The PDK used here is ASAP7 with modified .lib files: the timing, capacitance and power values were changed, while the .lef, .gds and wire RC files are unchanged. All results below are for the modified .lib, and differ from what the original PDK gives.

[config.mk]
export PLATFORM = asap7
export DESIGN_NAME = uart_recv
export DESIGN_NICKNAME = d
export VERILOG_FILES = /design/src/rtl/uart_pkg.sv /design/src/rtl/sync_2ff.sv /design/src/rtl/uart_recv.sv
export SDC_FILE = /design/constraint.sdc
export NUM_CORES = 1
export LEC_CHECK = 0
export BC_NLDM_LIB_FILES = /design/modified/asap7sc7p5t_AO_RVT_FF_nldm_211120.lib /design/modified/asap7sc7p5t_INVBUF_RVT_FF_nldm_220122.lib /design/modified/asap7sc7p5t_OA_RVT_FF_nldm_211120.lib /design/modified/asap7sc7p5t_SIMPLE_RVT_FF_nldm_211120.lib /design/modified/asap7sc7p5t_SEQ_RVT_FF_nldm_220123.lib
export BUFFER_PORTS_ARGS = -buffer_cell BUFx4_ASAP7_75t_R
export CAP_MARGIN = 10
export CORE_UTILIZATION = 57
export CORNER = BC
export DETAILED_ROUTE_END_ITERATION = 8
export PLACE_DENSITY = 0.85
export SLEW_MARGIN = 20
export SYNTH_ARGS = -nofsm -noshare
export SYNTH_HDL_FRONTEND = slang
export SYNTH_SLANG_ARGS = --single-unit
[constraint.sdc]
# times in ps, capacitances in fF
create_clock -name clk -period 610 [get_ports clk]
set_clock_uncertainty 10 [all_clocks]
set_input_delay 30.5 -clock clk [delete_from_list [all_inputs] [get_ports clk]]
set_output_delay 30.5 -clock clk [all_outputs]
set_load 1 [all_outputs]
[src/rtl/uart_pkg.sv]
// rtl/uart_pkg.sv - shared UART state encodings and default bit timing
package uart_pkg;

    // 2-bit FSM encodings shared by the receiver and transmitter
    typedef enum logic [1:0] {
        IDLE  = 2'd0,
        START = 2'd1,
        DATA  = 2'd2,
        STOP  = 2'd3
    } uart_state_t;

    // 100 MHz system clock at 9600 baud
    localparam int CLKS_PER_BIT_DEFAULT = 10416;

    // Last baud_cnt value of the half bit spent aligning to mid start bit
    function automatic logic [15:0] half_bit_last(input int clks_per_bit);
        return 16'(clks_per_bit / 2 - 1);
    endfunction

    // Last baud_cnt value of a full bit period
    function automatic logic [15:0] full_bit_last(input int clks_per_bit);
        return 16'(clks_per_bit - 1);
    endfunction

endpackage

[src/rtl/sync_2ff.sv]
// rtl/sync_2ff.sv - two-flop synchronizer for an asynchronous 1-bit input
module sync_2ff #(
    parameter logic RESET_VAL = 1'b1
) (
    input  logic clk,
    input  logic rst,
    input  logic i_d,
    output logic o_q
);

    logic r_meta;
    logic r_sync;

    // Two back-to-back flops; both come out of reset at the line idle level
    always_ff @(posedge clk or posedge rst) begin
        if (rst) begin
            r_meta <= RESET_VAL;
            r_sync <= RESET_VAL;
        end else begin
            r_meta <= i_d;
            r_sync <= r_meta;
        end
    end

    assign o_q = r_sync;

endmodule

[src/rtl/uart_recv.sv]
// rtl/uart_recv.sv - 8N1 UART receiver with mid-bit sampling and framing check
module uart_recv
    import uart_pkg::*;
#(
    parameter int CLKS_PER_BIT = CLKS_PER_BIT_DEFAULT
) (
    input  logic       clk,
    input  logic       rst,
    input  logic       din,
    output logic [7:0] data,
    output logic       valid,
    output logic       frame_err,
    output logic       busy
);

    localparam logic [15:0] HALF_LAST = half_bit_last(CLKS_PER_BIT);
    localparam logic [15:0] FULL_LAST = full_bit_last(CLKS_PER_BIT);

    // Synchronized line and its previous value for falling-edge detection
    logic        w_din_s;
    logic        r_din_prev;

    uart_state_t r_state;
    uart_state_t w_state_nxt;
    logic [15:0] r_baud_cnt;
    logic [15:0] w_baud_nxt;
    logic [2:0]  r_bit_cnt;
    logic [2:0]  w_bit_nxt;
    logic [7:0]  r_shift;
    logic [7:0]  w_shift_nxt;
    logic [7:0]  r_data;
    logic [7:0]  w_data_nxt;
    logic        r_valid;
    logic        w_valid_nxt;
    logic        r_frame_err;
    logic        w_ferr_nxt;
    logic        w_fall;

    sync_2ff #(
        .RESET_VAL (1'b1)
    ) u_sync (
        .clk (clk),
        .rst (rst),
        .i_d (din),
        .o_q (w_din_s)
    );

    // A start is a 1->0 transition; a line held low never looks like one
    assign w_fall = r_din_prev & ~w_din_s;

    // Remember the synchronized line one cycle back
    always_ff @(posedge clk or posedge rst) begin
        if (rst) begin
            r_din_prev <= 1'b1;
        end else begin
            r_din_prev <= w_din_s;
        end
    end

    // State and datapath registers
    always_ff @(posedge clk or posedge rst) begin
        if (rst) begin
            r_state     <= IDLE;
            r_baud_cnt  <= 16'd0;
            r_bit_cnt   <= 3'd0;
            r_shift     <= 8'h00;
            r_data      <= 8'h00;
            r_valid     <= 1'b0;
            r_frame_err <= 1'b0;
        end else begin
            r_state     <= w_state_nxt;
            r_baud_cnt  <= w_baud_nxt;
            r_bit_cnt   <= w_bit_nxt;
            r_shift     <= w_shift_nxt;
            r_data      <= w_data_nxt;
            r_valid     <= w_valid_nxt;
            r_frame_err <= w_ferr_nxt;
        end
    end

    // Next-state, bit timing, shifting and result pulses
    always_comb begin
        w_state_nxt = r_state;
        w_baud_nxt  = r_baud_cnt + 16'd1;
        w_bit_nxt   = r_bit_cnt;
        w_shift_nxt = r_shift;
        w_data_nxt  = r_data;
        w_valid_nxt = 1'b0;
        w_ferr_nxt  = 1'b0;

        case (r_state)
            IDLE: begin
                w_baud_nxt = 16'd0;
                if (w_fall) begin
                    w_state_nxt = START;
                end
            end

            // Wait half a bit so every later sample lands mid-bit
            START: begin
                if (r_baud_cnt == HALF_LAST) begin
                    w_baud_nxt = 16'd0;
                    w_bit_nxt  = 3'd0;
                    if (!w_din_s) begin
                        w_state_nxt = DATA;
                    end else begin
                        w_state_nxt = IDLE;
                    end
                end
            end

            DATA: begin
                if (r_baud_cnt == FULL_LAST) begin
                    w_baud_nxt             = 16'd0;
                    w_shift_nxt[r_bit_cnt] = w_din_s;
                    if (r_bit_cnt == 3'd7) begin
                        w_bit_nxt   = 3'd0;
                        w_state_nxt = STOP;
                    end else begin
                        w_bit_nxt = r_bit_cnt + 3'd1;
                    end
                end
            end

            // Only a high stop bit commits the byte to the output
            STOP: begin
                if (r_baud_cnt == FULL_LAST) begin
                    w_baud_nxt  = 16'd0;
                    w_state_nxt = IDLE;
                    if (w_din_s) begin
                        w_data_nxt  = r_shift;
                        w_valid_nxt = 1'b1;
                    end else begin
                        w_ferr_nxt = 1'b1;
                    end
                end
            end

            default: begin
                w_state_nxt = IDLE;
                w_baud_nxt  = 16'd0;
            end
        endcase
    end

    assign data      = r_data;
    assign valid     = r_valid;
    assign frame_err = r_frame_err;
    assign busy      = (r_state != IDLE);

endmodule

[asap7_excerpts/config.mk]
# Excerpt of asap7/config.mk
# A value set with ?= is a default, which the design's own settings replace.
export DONT_USE_CELLS          = *x1p*_ASAP7* *xp*_ASAP7*
export DONT_USE_CELLS          += SDF* ICG*
export IO_PLACER_H             ?= M4
export IO_PLACER_V             ?= M5
export PLACE_DENSITY ?= 0.60
export MIN_ROUTING_LAYER       ?= M2
export MIN_CLK_ROUTING_LAYER   ?= M4
export MAX_ROUTING_LAYER       ?= M7
[asap7_excerpts/tech.lef]
# Excerpt of asap7/lef/asap7_tech_1x_201209.lef
LAYER M2
  TYPE ROUTING ;
  DIRECTION HORIZONTAL ;
  WIDTH 0.018 ;
  PITCH 0.045 0.036 ;
END M2
LAYER M3
  TYPE ROUTING ;
  DIRECTION VERTICAL ;
  PITCH 0.036 ;
  WIDTH 0.018 ;
END M3
LAYER M4
  TYPE ROUTING ;
  DIRECTION HORIZONTAL ;
  PITCH 0.048 ;
  WIDTH 0.024 ;
END M4
LAYER M5
  TYPE ROUTING ;
  DIRECTION VERTICAL ;
  PITCH 0.048 ;
  WIDTH 0.024 ;
END M5
LAYER M6
  TYPE ROUTING ;
  DIRECTION HORIZONTAL ;
  PITCH 0.064 ;
  WIDTH 0.032 ;
END M6
LAYER M7
  TYPE ROUTING ;
  DIRECTION VERTICAL ;
  PITCH 0.064 ;
  WIDTH 0.032 ;
  TYPE ROUTING ;
  DIRECTION VERTICAL ;
END M7
# Excerpt of asap7/lef/asap7sc7p5t_28_R_1x_220121a.lef
SITE asap7sc7p5t
  CLASS CORE ;
  SIZE 0.054 BY 0.270 ;
END asap7sc7p5t
[asap7_excerpts/setRC.tcl]
# Excerpt of asap7/setRC.tcl
# kohm/um and fF/um, for estimates until the routed wires are extracted.
set_layer_rc -layer M2 -resistance 4.62311E-02 -capacitance 1.84542E-01
set_layer_rc -layer M3 -resistance 3.63251E-02 -capacitance 1.53955E-01
set_layer_rc -layer M4 -resistance 2.03083E-02 -capacitance 1.89434E-01
set_layer_rc -layer M5 -resistance 1.93005E-02 -capacitance 1.71593E-01
set_layer_rc -layer M6 -resistance 1.18619E-02 -capacitance 1.76146E-01
set_layer_rc -layer M7 -resistance 1.25311E-02 -capacitance 1.47030E-01
set_wire_rc -signal -resistance 3.23151E-02 -capacitance 1.73323E-01
set_wire_rc -clock -resistance 5.13971E-02 -capacitance 1.44549E-01
[asap7_excerpts/modified/cells.lib]
/* modified .lib: these are not the original PDK's values */
/* An excerpt, not the whole library; the values are the modified ones that the flow read. It holds,
   for a selection of cell families, the type with the most total area after synthesis. Some cells
   of the worst setup path after synthesis are included. Some of that path's arcs have their delay
   table, with only the index points near the path's slews and loads. Further tables are examples,
   with their first few index points only. All files have the units and conditions of the first.
   Other cells, attributes and tables are omitted. */
/* /design/modified/asap7sc7p5t_AO_RVT_FF_nldm_211120.lib (modified) */
library (asap7sc7p5t_AO_RVT_FF_nldm_211120) {
  delay_model : table_lookup;
  capacitive_load_unit (1,ff);
  leakage_power_unit : "1pW";
  time_unit : "1ps";
  voltage_unit : "1V";
  nom_voltage : 0.77;
  lu_table_template (delay_template_7x7_x1) {
    variable_1 : input_net_transition;
    variable_2 : total_output_net_capacitance;
  }
  cell (AO21x1_ASAP7_75t_R) {
    area : 0.08748;
    leakage_power () {
      value : 91.8569;
    }
    pin (Y) {
      direction : output;
      function : "(A1 * A2) + (B)";
      max_capacitance : 46.08;
      timing () {
        related_pin : "A1";
        timing_sense : positive_unate;
        timing_type : combinational;
        cell_rise (delay_template_7x7_x1) {
          index_1 ("5, 10");
          index_2 ("0.72, 1.44");
          values ( \
            "13.7822, 16.3247", \
            "14.7635, 17.3102" \
          );
        }
      }
    }
    pin (A1) {
      direction : input;
      capacitance : 0.644808;
    }
    pin (A2) {
      direction : input;
      capacitance : 0.65954;
    }
    pin (B) {
      direction : input;
      capacitance : 0.659842;
    }
  }
}
/* /design/modified/asap7sc7p5t_INVBUF_RVT_FF_nldm_220122.lib (modified) */
library (asap7sc7p5t_INVBUF_RVT_FF_nldm_211120) {
  lu_table_template (delay_template_7x7_x1) {
    variable_1 : input_net_transition;
    variable_2 : total_output_net_capacitance;
  }
  cell (BUFx2_ASAP7_75t_R) {
    area : 0.0729;
    leakage_power () {
      value : 113.942;
    }
    pin (Y) {
      direction : output;
      function : "A";
      max_capacitance : 92.16;
    }
    pin (A) {
      direction : input;
      capacitance : 0.761695;
    }
  }
  cell (BUFx3_ASAP7_75t_R) {
    area : 0.08748;
    pin (Y) {
      direction : output;
      function : "A";
      max_capacitance : 92.16;
      timing () {
        related_pin : "A";
        timing_sense : positive_unate;
        timing_type : combinational;
        cell_fall (delay_template_7x7_x1) {
          index_1 ("5, 10, 20, 40");
          index_2 ("5.76, 11.52");
          values ( \
            "15.1819, 19.5958", \
            "16.6616, 21.0772", \
            "19.5003, 23.9277", \
            "23.9463, 28.4608" \
          );
        }
      }
    }
    pin (A) {
      direction : input;
      capacitance : 0.915437;
    }
  }
  cell (INVx1_ASAP7_75t_R) {
    area : 0.04374;
    leakage_power () {
      value : 47.9458;
    }
    pin (Y) {
      direction : output;
      function : "!A";
      max_capacitance : 46.08;
      timing () {
        related_pin : "A";
        timing_sense : negative_unate;
        timing_type : combinational;
        cell_rise (delay_template_7x7_x1) {
          index_1 ("5, 10, 20");
          index_2 ("0.72, 1.44, 2.88");
          values ( \
            "7.25876, 10.0188, 15.4234", \
            "9.32443, 12.3691, 17.7494", \
            "12.2477, 16.292, 22.6648" \
          );
        }
      }
    }
    pin (A) {
      direction : input;
      capacitance : 0.629019;
    }
  }
}
/* /design/modified/asap7sc7p5t_OA_RVT_FF_nldm_211120.lib (modified) */
library (asap7sc7p5t_OA_RVT_FF_nldm_211120) {
  lu_table_template (delay_template_7x7_x1) {
    variable_1 : input_net_transition;
    variable_2 : total_output_net_capacitance;
  }
  power_lut_template (power_template_7x7_x1) {
    variable_1 : input_transition_time;
    variable_2 : total_output_net_capacitance;
  }
  cell (OA21x2_ASAP7_75t_R) {
    area : 0.10206;
    leakage_power () {
      value : 101.818;
    }
    pin (Y) {
      direction : output;
      function : "(A1 * B) + (A2 * B)";
      max_capacitance : 92.16;
      timing () {
        related_pin : "A1";
        timing_sense : positive_unate;
        timing_type : combinational;
        cell_rise (delay_template_7x7_x1) {
          index_1 ("5, 10, 20");
          index_2 ("1.44, 2.88");
          values ( \
            "15.7801, 18.3333", \
            "17.2546, 19.8084", \
            "20.0816, 22.6091" \
          );
        }
      }
      internal_power () {
        related_pin : "B";
        when : "(!A1 * A2)";
        rise_power (power_template_7x7_x1) {
          index_1 ("5, 10, 20");
          index_2 ("1.44, 2.88");
          values ( \
            "0.30954, 0.323865", \
            "0.301129, 0.314503", \
            "0.294349, 0.303919" \
          );
        }
      }
    }
    pin (A1) {
      direction : input;
      capacitance : 0.760579;
    }
    pin (A2) {
      direction : input;
      capacitance : 0.797643;
    }
    pin (B) {
      direction : input;
      capacitance : 0.782675;
    }
  }
}
/* /design/modified/asap7sc7p5t_SIMPLE_RVT_FF_nldm_211120.lib (modified) */
library (asap7sc7p5t_SIMPLE_RVT_FF_nldm_250407) {
  lu_table_template (delay_template_7x7) {
    variable_1 : input_net_transition;
    variable_2 : total_output_net_capacitance;
  }
  power_lut_template (power_template_7x7) {
    variable_1 : input_transition_time;
    variable_2 : total_output_net_capacitance;
  }
  cell (AND2x4_ASAP7_75t_R) {
    area : 0.1458;
    pin (Y) {
      direction : output;
      function : "(A * B)";
      max_capacitance : 184.32;
      timing () {
        related_pin : "B";
        timing_sense : positive_unate;
        timing_type : combinational;
        cell_rise (delay_template_7x7) {
          index_1 ("10, 20");
          index_2 ("2.88, 5.76");
          values ( \
            "18.1424, 21.0581", \
            "21.1589, 24.0918" \
          );
        }
      }
    }
    pin (A) {
      direction : input;
      capacitance : 1.39908;
    }
    pin (B) {
      direction : input;
      capacitance : 1.34825;
    }
  }
  cell (AND3x1_ASAP7_75t_R) {
    area : 0.08748;
    cell_leakage_power : 87.6959;
    leakage_power () {
      value : 87.6959;
    }
    pin (Y) {
      direction : output;
      function : "(A * B * C)";
      max_capacitance : 46.08;
    }
    pin (A) {
      direction : input;
      capacitance : 0.810119;
    }
    pin (B) {
      direction : input;
      capacitance : 0.759434;
    }
    pin (C) {
      direction : input;
      capacitance : 0.800317;
    }
  }
  cell (NAND2x1_ASAP7_75t_R) {
    area : 0.08748;
    cell_leakage_power : 81.7855;
    leakage_power () {
      value : 81.7855;
    }
    pin (Y) {
      direction : output;
      function : "(!A) + (!B)";
      max_capacitance : 46.08;
      timing () {
        related_pin : "A";
        timing_sense : negative_unate;
        timing_type : combinational;
        cell_rise (delay_template_7x7) {
          index_1 ("5, 10, 20");
          index_2 ("0.72, 1.44");
          values ( \
            "13.5711, 17.0751", \
            "16.4395, 19.9644", \
            "21.515, 25.7091" \
          );
        }
      }
      internal_power () {
        related_pin : "B";
        rise_power (power_template_7x7) {
          index_1 ("5, 10");
          index_2 ("0.72, 1.44");
          values ( \
            "0.365179, 0.399258", \
            "0.333065, 0.362632" \
          );
        }
      }
    }
    pin (A) {
      direction : input;
      capacitance : 0.981872;
    }
    pin (B) {
      direction : input;
      capacitance : 0.9833;
    }
  }
  cell (NOR2x1_ASAP7_75t_R) {
    area : 0.08748;
    cell_leakage_power : 57.7999;
    leakage_power () {
      value : 57.7999;
    }
    pin (Y) {
      direction : output;
      function : "(!A * !B)";
      max_capacitance : 46.08;
      timing () {
        related_pin : "A";
        timing_sense : negative_unate;
        timing_type : combinational;
        cell_rise (delay_template_7x7) {
          index_1 ("5, 10, 20");
          index_2 ("0.72, 1.44, 2.88");
          values ( \
            "9.40427, 12.0226, 17.1436", \
            "11.0935, 13.7954, 18.942", \
            "13.2697, 16.4911, 22.2099" \
          );
        }
      }
    }
    pin (A) {
      direction : input;
      capacitance : 1.30733;
    }
    pin (B) {
      direction : input;
      capacitance : 1.32503;
    }
  }
  cell (OR3x1_ASAP7_75t_R) {
    area : 0.08748;
    cell_leakage_power : 64.798;
    leakage_power () {
      value : 64.798;
    }
    pin (Y) {
      direction : output;
      function : "(A) + (B) + (C)";
      max_capacitance : 46.08;
    }
    pin (A) {
      direction : input;
      capacitance : 0.764823;
    }
    pin (B) {
      direction : input;
      capacitance : 0.717429;
    }
    pin (C) {
      direction : input;
      capacitance : 0.756134;
    }
  }
  cell (OR5x1_ASAP7_75t_R) {
    area : 0.11664;
    pin (Y) {
      direction : output;
      function : "(A) + (B) + (C) + (D) + (E)";
      max_capacitance : 46.08;
      timing () {
        related_pin : "D";
        timing_sense : positive_unate;
        timing_type : combinational;
        cell_fall (delay_template_7x7) {
          index_1 ("20, 40");
          index_2 ("0.72, 1.44, 2.88");
          values ( \
            "42.3386, 46.341, 52.8186", \
            "45.854, 49.8928, 56.4062" \
          );
        }
      }
    }
    pin (A) {
      direction : input;
      capacitance : 0.663788;
    }
    pin (B) {
      direction : input;
      capacitance : 0.611299;
    }
    pin (C) {
      direction : input;
      capacitance : 0.608955;
    }
    pin (D) {
      direction : input;
      capacitance : 0.60943;
    }
    pin (E) {
      direction : input;
      capacitance : 0.657129;
    }
  }
  cell (TIEHIx1_ASAP7_75t_R) {
    area : 0.04374;
    cell_leakage_power : 1.23673;
    leakage_power () {
      value : 1.23673;
    }
    pin (H) {
      direction : output;
      function : "1";
    }
  }
  cell (XOR2x2_ASAP7_75t_R) {
    area : 0.16038;
    cell_leakage_power : 235.003;
    leakage_power () {
      value : 235.003;
    }
    pin (Y) {
      direction : output;
      function : "(A * !B) + (!A * B)";
      max_capacitance : 92.16;
      timing () {
        related_pin : "B";
        timing_sense : non_unate;
        timing_type : combinational;
        cell_rise (delay_template_7x7) {
          index_1 ("20, 40");
          index_2 ("1.44, 2.88");
          values ( \
            "33.1722, 36.2416", \
            "38.3539, 41.4096" \
          );
        }
      }
    }
    pin (A) {
      direction : input;
      capacitance : 0.995826;
    }
    pin (B) {
      direction : input;
      capacitance : 1.08174;
    }
  }
}
/* /design/modified/asap7sc7p5t_SEQ_RVT_FF_nldm_220123.lib (modified) */
library (asap7sc7p5t_SEQ_RVT_FF_nldm_220123) {
  lu_table_template (delay_template_7x7) {
    variable_1 : input_net_transition;
    variable_2 : total_output_net_capacitance;
  }
  power_lut_template (passive_power_template_7x1) {
    variable_1 : input_transition_time;
  }
  cell (DFFASRHQNx1_ASAP7_75t_R) {
    area : 0.37908;
    leakage_power () {
      value : 226.898;
    }
    pin (QN) {
      direction : output;
      function : "IQN";
      max_capacitance : 46.08;
      timing () {
        related_pin : "CLK";
        timing_sense : non_unate;
        timing_type : rising_edge;
        cell_fall (delay_template_7x7) {
          index_1 ("5, 10");
          index_2 ("2.88, 5.76, 11.52, 23.04");
          values ( \
            "59.3809, 71.6152, 91.3456, 126.566", \
            "61.334, 73.5646, 93.2943, 128.485" \
          );
        }
      }
    }
    pin (CLK) {
      direction : input;
      capacitance : 0.467931;
      internal_power () {
        when : "(!D * !RESETN * !SETN * !QN)";
        rise_power (passive_power_template_7x1) {
          index_1 ("5, 10, 20");
          values ( \
            "0.331155, 0.326363, 0.321722" \
          );
        }
      }
    }
    pin (D) {
      direction : input;
      capacitance : 0.579789;
    }
    pin (RESETN) {
      direction : input;
      capacitance : 0.746705;
    }
    pin (SETN) {
      direction : input;
      capacitance : 1.08295;
    }
    ff (IQN,IQNN) {
      clear : "!SETN";
      clocked_on : "CLK";
      next_state : "!D";
      preset : "!RESETN";
    }
  }
}
Results with the modified .lib:
* The excerpt's cells in the synthesized netlist
** Cells by type
- DFFASRHQNx1 :: number 42, area of all instances 15.921 um^2
- NAND2x1 :: number 21, area of all instances 1.837 um^2
- OA21x2 :: number 13, area of all instances 1.327 um^2
- INVx1 :: number 29, area of all instances 1.268 um^2
- AND3x1 :: number 13, area of all instances 1.137 um^2
- OR3x1 :: number 11, area of all instances 0.962 um^2
- XOR2x2 :: number 4, area of all instances 0.642 um^2
- OR5x1 :: number 4, area of all instances 0.467 um^2
- AO21x1 :: number 5, area of all instances 0.437 um^2
- NOR2x1 :: number 5, area of all instances 0.437 um^2
- BUFx2 :: number 4, area of all instances 0.292 um^2
- AND2x4 :: number 1, area of all instances 0.146 um^2
- BUFx3 :: number 1, area of all instances 0.087 um^2
- TIEHIx1 :: number 1, area of all instances 0.044 um^2
- types not in the excerpt (11) :: number 55, area of all instances 5.876 um^2
- all cells :: number 209, area of all instances 30.880 um^2

* Cell delays on the worst setup path before layout
Ideal clock, no wire load.
** Launch
- Path kind :: flip-flop to flip-flop
- Launch clock arrival :: 0.0 ps
** Arc by arc
- DFFASRHQNx1 :: arc CLK -> QN, edge in and out rise -> fall, input slew 0.0 ps, load capacitance 6.13 fF, cell delay 70.9 ps
- OR5x1 :: arc E -> Y, edge in and out fall -> fall, input slew 53.5 ps, load capacitance 3.76 fF, cell delay 60.8 ps
- OR5x1 :: arc D -> Y, edge in and out fall -> fall, input slew 34.4 ps, load capacitance 0.92 fF, cell delay 46.0 ps
- BUFx3 :: arc A -> Y, edge in and out fall -> fall, input slew 16.3 ps, load capacitance 6.12 fF, cell delay 18.7 ps
- OR4x1 :: arc D -> Y, edge in and out fall -> fall, input slew 12.4 ps, load capacitance 1.82 fF, cell delay 38.8 ps
- XOR2x2 :: arc B -> Y, edge in and out fall -> rise, input slew 20.7 ps, load capacitance 1.35 fF, cell delay 33.1 ps
- AND2x4 :: arc B -> Y, edge in and out rise -> rise, input slew 10.9 ps, load capacitance 0.58 fF, cell delay 16.1 ps
** At the end point
- Arrival time :: 284.4 ps
- Required time :: 581.4 ps
- Setup slack :: 297.0 ps

Results with the modified .lib:
==> impl_metrics.env <==
export IMPL_status="completed"
export IMPL_postSynthAreaPerCell_sq_um=0.148
export IMPL_fin_tns_setup_ps=0
export IMPL_period_needed_ps=341
export IMPL_synth_area_sq_um=30.9
export IMPL_synth_lib_cells_used_distinct=25
export IMPL_crit_family="simple AND/OR/NAND/NOR gates"
export IMPL_routability_congestion_estimate=0.497
export IMPL_cpPeakStageDelay_ps=82
export IMPL_cts_buffer_depth=2
export IMPL_post_synthesis_cells=209
export IMPL_postRouteAntennaNets=0
export IMPL_gr_total_overflow=0
export IMPL_list_of_cells_traversed_by_the_critical_path="OR5x1, OR5x1, OR4x1, XOR2x2, AND2x4"
export IMPL_io_pins=14
export IMPL_setup_worst_path_class="flop to flop"
export IMPL_clkSinkCount=42
export IMPL_final_setup_viol_count=0
export IMPL_grt_max_degree=43
export IMPL_min_delay_path_class="input port to async pin"
export IMPL_cts_setup_buffers=0
export IMPL_numCtsBuffers=5
export IMPL_post_cts_resized=0
export IMPL_yosys_warnings=1
export IMPL_cp_startpoint="r_baud_cnt[0]$_DFF_PP0_"
export IMPL_grt_first_pass_wirelength_um=800
export IMPL_final_hold_viol_count=0
export IMPL_clk_root_buffer_cell="BUFx2"
export IMPL_die_width_um=9.36
export IMPL_clock_insertion_delay_at_the_later_pin_of_the_skew_report_ps=38
export IMPL_worst_ir_drop_vdd_mv=1.59
export IMPL_detail_route_wirelength_um=471
export IMPL_timing_rr_end="r_baud_cnt[13]$_DFF_PP0_"
export IMPL_worst_slew_pin_slew_ps=128
export IMPL_max_freq_ghz=2.94
export IMPL_power_total_mw=0.180
export IMPL_r2r_cells=5
export IMPL_worst_path_most_repeated_cell="OR5x1"
export IMPL_detailroute_via_count=2042
export IMPL_die_area_sq_um=87.6
export IMPL_path_clk_slew_ps=24
export IMPL_worst_setup_end_kind="flop"
export IMPL_nNetsFinal=272
export IMPL_yosysSeqAreaShare_pct=51.6
export IMPL_drt_pass1_iterations=4
export IMPL_worst_endpoint_required_ps=622
export IMPL_setup_reg_to_reg_worst_slack_ps=269
export IMPL_timing_max_slew_rel_slack_pct=59.9
export IMPL_global_routing_usage_summed_across_all_routing_layers_pct=7.10
export IMPL_area_growth_pct=17.0
export IMPL_worst_setup_path_start_kind="flop"
export IMPL_initialDrtViolationCount=29
export IMPL_avgViaCountPerCell=6.34
export IMPL_dp_hpwl_um=338
export IMPL_core_area_sq_um=51.2
export IMPL_first_global_vias=1814
export IMPL_drcViolationCount=0
export IMPL_cts_hold_buf=2
export IMPL_core_rowCount=26
export IMPL_cts_tree="built"
export IMPL_seq_cells_post_synth=42
export IMPL_antenna_cells_inserted=0
export IMPL_starting_density_of_the_core_pct=60.3
export IMPL_routedWlPerCell_um=1.46
export IMPL_cts_max_level=2
export IMPL_die_height_um=9.36
export IMPL_fraction_of_layout_instances_using_a_drive_strength_above_1_pct=22.2
export IMPL_portBuffers=13
export IMPL_peak_fanout_along_the_critical_path=7
export IMPL_pwr_density_cell_nw_per_um2=4980
export IMPL_arrival_ps=353
export IMPL_p_leak_nw=19.5
export IMPL_critical_path_slowest_cell="DFFASRHQNx1"
export IMPL_fin_crit_sh_pct=55.8
export IMPL_grt_setup_unrepaired="no"
export IMPL_finalCoreUtilization_pct=70.6
export IMPL_final_max_slew_violation_count=0
export IMPL_max_cap_violations=0
export IMPL_rr_startpoint="r_baud_cnt[0]$_DFF_PP0_"
export IMPL_worst_path_buf_inv=0
routing by layer:
layer  wire length [um]  track usage, %  part of all wire, %  vias up
M6                    0               0                    0        0
M5                    7            1.86                  1.5        0
M2                  178            16.1                   38     1129
M3                  243            14.4                   52      113
M4                   40            2.25                  8.5       10
M1                    -               -                    -      790
M7                    0               0                    0        -
worst reg2reg max path, stage delays in order, from the launching register on:
cell and delay (ps):
DFFASRHQNx1 82, OR5x1 64, OR5x1 71, OR4x1 47, XOR2x2 34, AND2x4 16
flip-flops by register name (all words and copies together), names as in the netlist:
name / cells
frame_err: 1
r_state: 2
r_din_prev: 1
u_sync.r_meta: 1
r_shift: 8
r_bit_cnt: 3
valid: 1
r_baud_cnt: 16
data: 8
u_sync.o_q: 1
worst max path at each step:
stage / end / cells past startpoint
finish: r_baud_cnt[13]$_DFF_PP0_ / 5
global placement: r_baud_cnt[13]$_DFF_PP0_ / 5
global route: r_baud_cnt[13]$_DFF_PP0_ / 5
CTS: r_baud_cnt[13]$_DFF_PP0_ / 5
floorplan: r_baud_cnt[13]$_DFF_PP0_ / 6
detailed placement: r_baud_cnt[13]$_DFF_PP0_ / 5
cells in the final DEF, fill, tap and decap left out:
cell type / n
OR5x1: 4
OR3x1: 11
XOR2x2: 4
OR4x1: 6
BUFx3: 1
OA211x2: 1
BUFx2: 8
NAND2x1: 21
NOR3x1: 1
AND2x2: 11
DFFASRHQNx1: 42
AND2x4: 1
BUFx4: 13
AND5x1: 4
AO21x1: 5
OR2x2: 5
INVx1: 29
AND4x1: 11
OA21x2: 13
TIEHIx1: 42
AOI21x1: 3
BUFx4f: 2
NAND3x1: 1
AND3x1: 13
OAI21x1: 11
AOI221x1: 1
NOR2x1: 5
INVx3: 1
logic make-up (layout without fill, tap and decap cells):
| group | count (synthesis) | after routing | synth area share [%] |
|---|---|---|---|
| AND/OR/NAND/NOR | 94 | 94 | 28.8 |
| flip-flops | 42 | 42 | 51.6 |
| AO/OA/AOI/OAI | 34 | 34 | 12.0 |
| buffers and inverters | 34 | 54 | 5.34 |
| XOR/XNOR | 4 | 4 | 2.08 |
| other | 1 | 42 | 0.142 |
cells in the mapped netlist:
master | count | area, sq um
NAND2x1 | 21 | 1.84
OR4x1 | 6 | 0.612
NAND3x1 | 1 | 0.160
NOR3x1 | 1 | 0.160
BUFx2 | 4 | 0.292
AND5x1 | 4 | 0.467
DFFASRHQNx1 | 42 | 15.9
AND2x4 | 1 | 0.146
INVx1 | 29 | 1.27
XOR2x2 | 4 | 0.642
OR2x2 | 5 | 0.437
AOI21x1 | 3 | 0.350
AO21x1 | 5 | 0.437
BUFx3 | 1 | 0.0875
TIEHIx1 | 1 | 0.0437
OAI21x1 | 11 | 1.28
NOR2x1 | 5 | 0.437
OA211x2 | 1 | 0.117
AND4x1 | 11 | 1.12
AOI221x1 | 1 | 0.204
OR5x1 | 4 | 0.467
AND2x2 | 11 | 0.962
AND3x1 | 13 | 1.14
OR3x1 | 11 | 0.962
OA21x2 | 13 | 1.33
layout make-up:
class	count	area [sq um]
clock buffer	7	0.598
multi-input combinational	132	13.3
clock inverter	1	0.0729
timing repair buffer	17	1.63
tie	42	1.84
sequential	42	15.9
tap	52	1.52
fill	277	15.1
inverter	29	1.27
where the power goes:
| group | internal (mW) | total (mW) | switching (mW) | leakage, nW |
|---|---|---|---|---|
| registers | 0.0659 | 0.0755 | 0.00963 | 5.08 |
| clock network | 0.0279 | 0.0613 | 0.0334 | 0.585 |
| logic | 0.0223 | 0.0430 | 0.0207 | 13.8 |
metrics by stage:
stage / std cells / cell area (sq um) / hold slack (ps) / setup slack [ps]
final: 322 / 36.1 / 1.39 / 269
after global routing: 322 / 36.1 / 6.15 / 264
after global placement: 311 / 35.2 / 22.9 / 282
after detailed placement: 311 / 35.2 / 23.0 / 277
after floorplan: 250 / 32.7 / 7.84 / 297
after CTS: 321 / 36.0 / 0.761 / 271
Note: power is estimated with default switching activity, not from simulation.
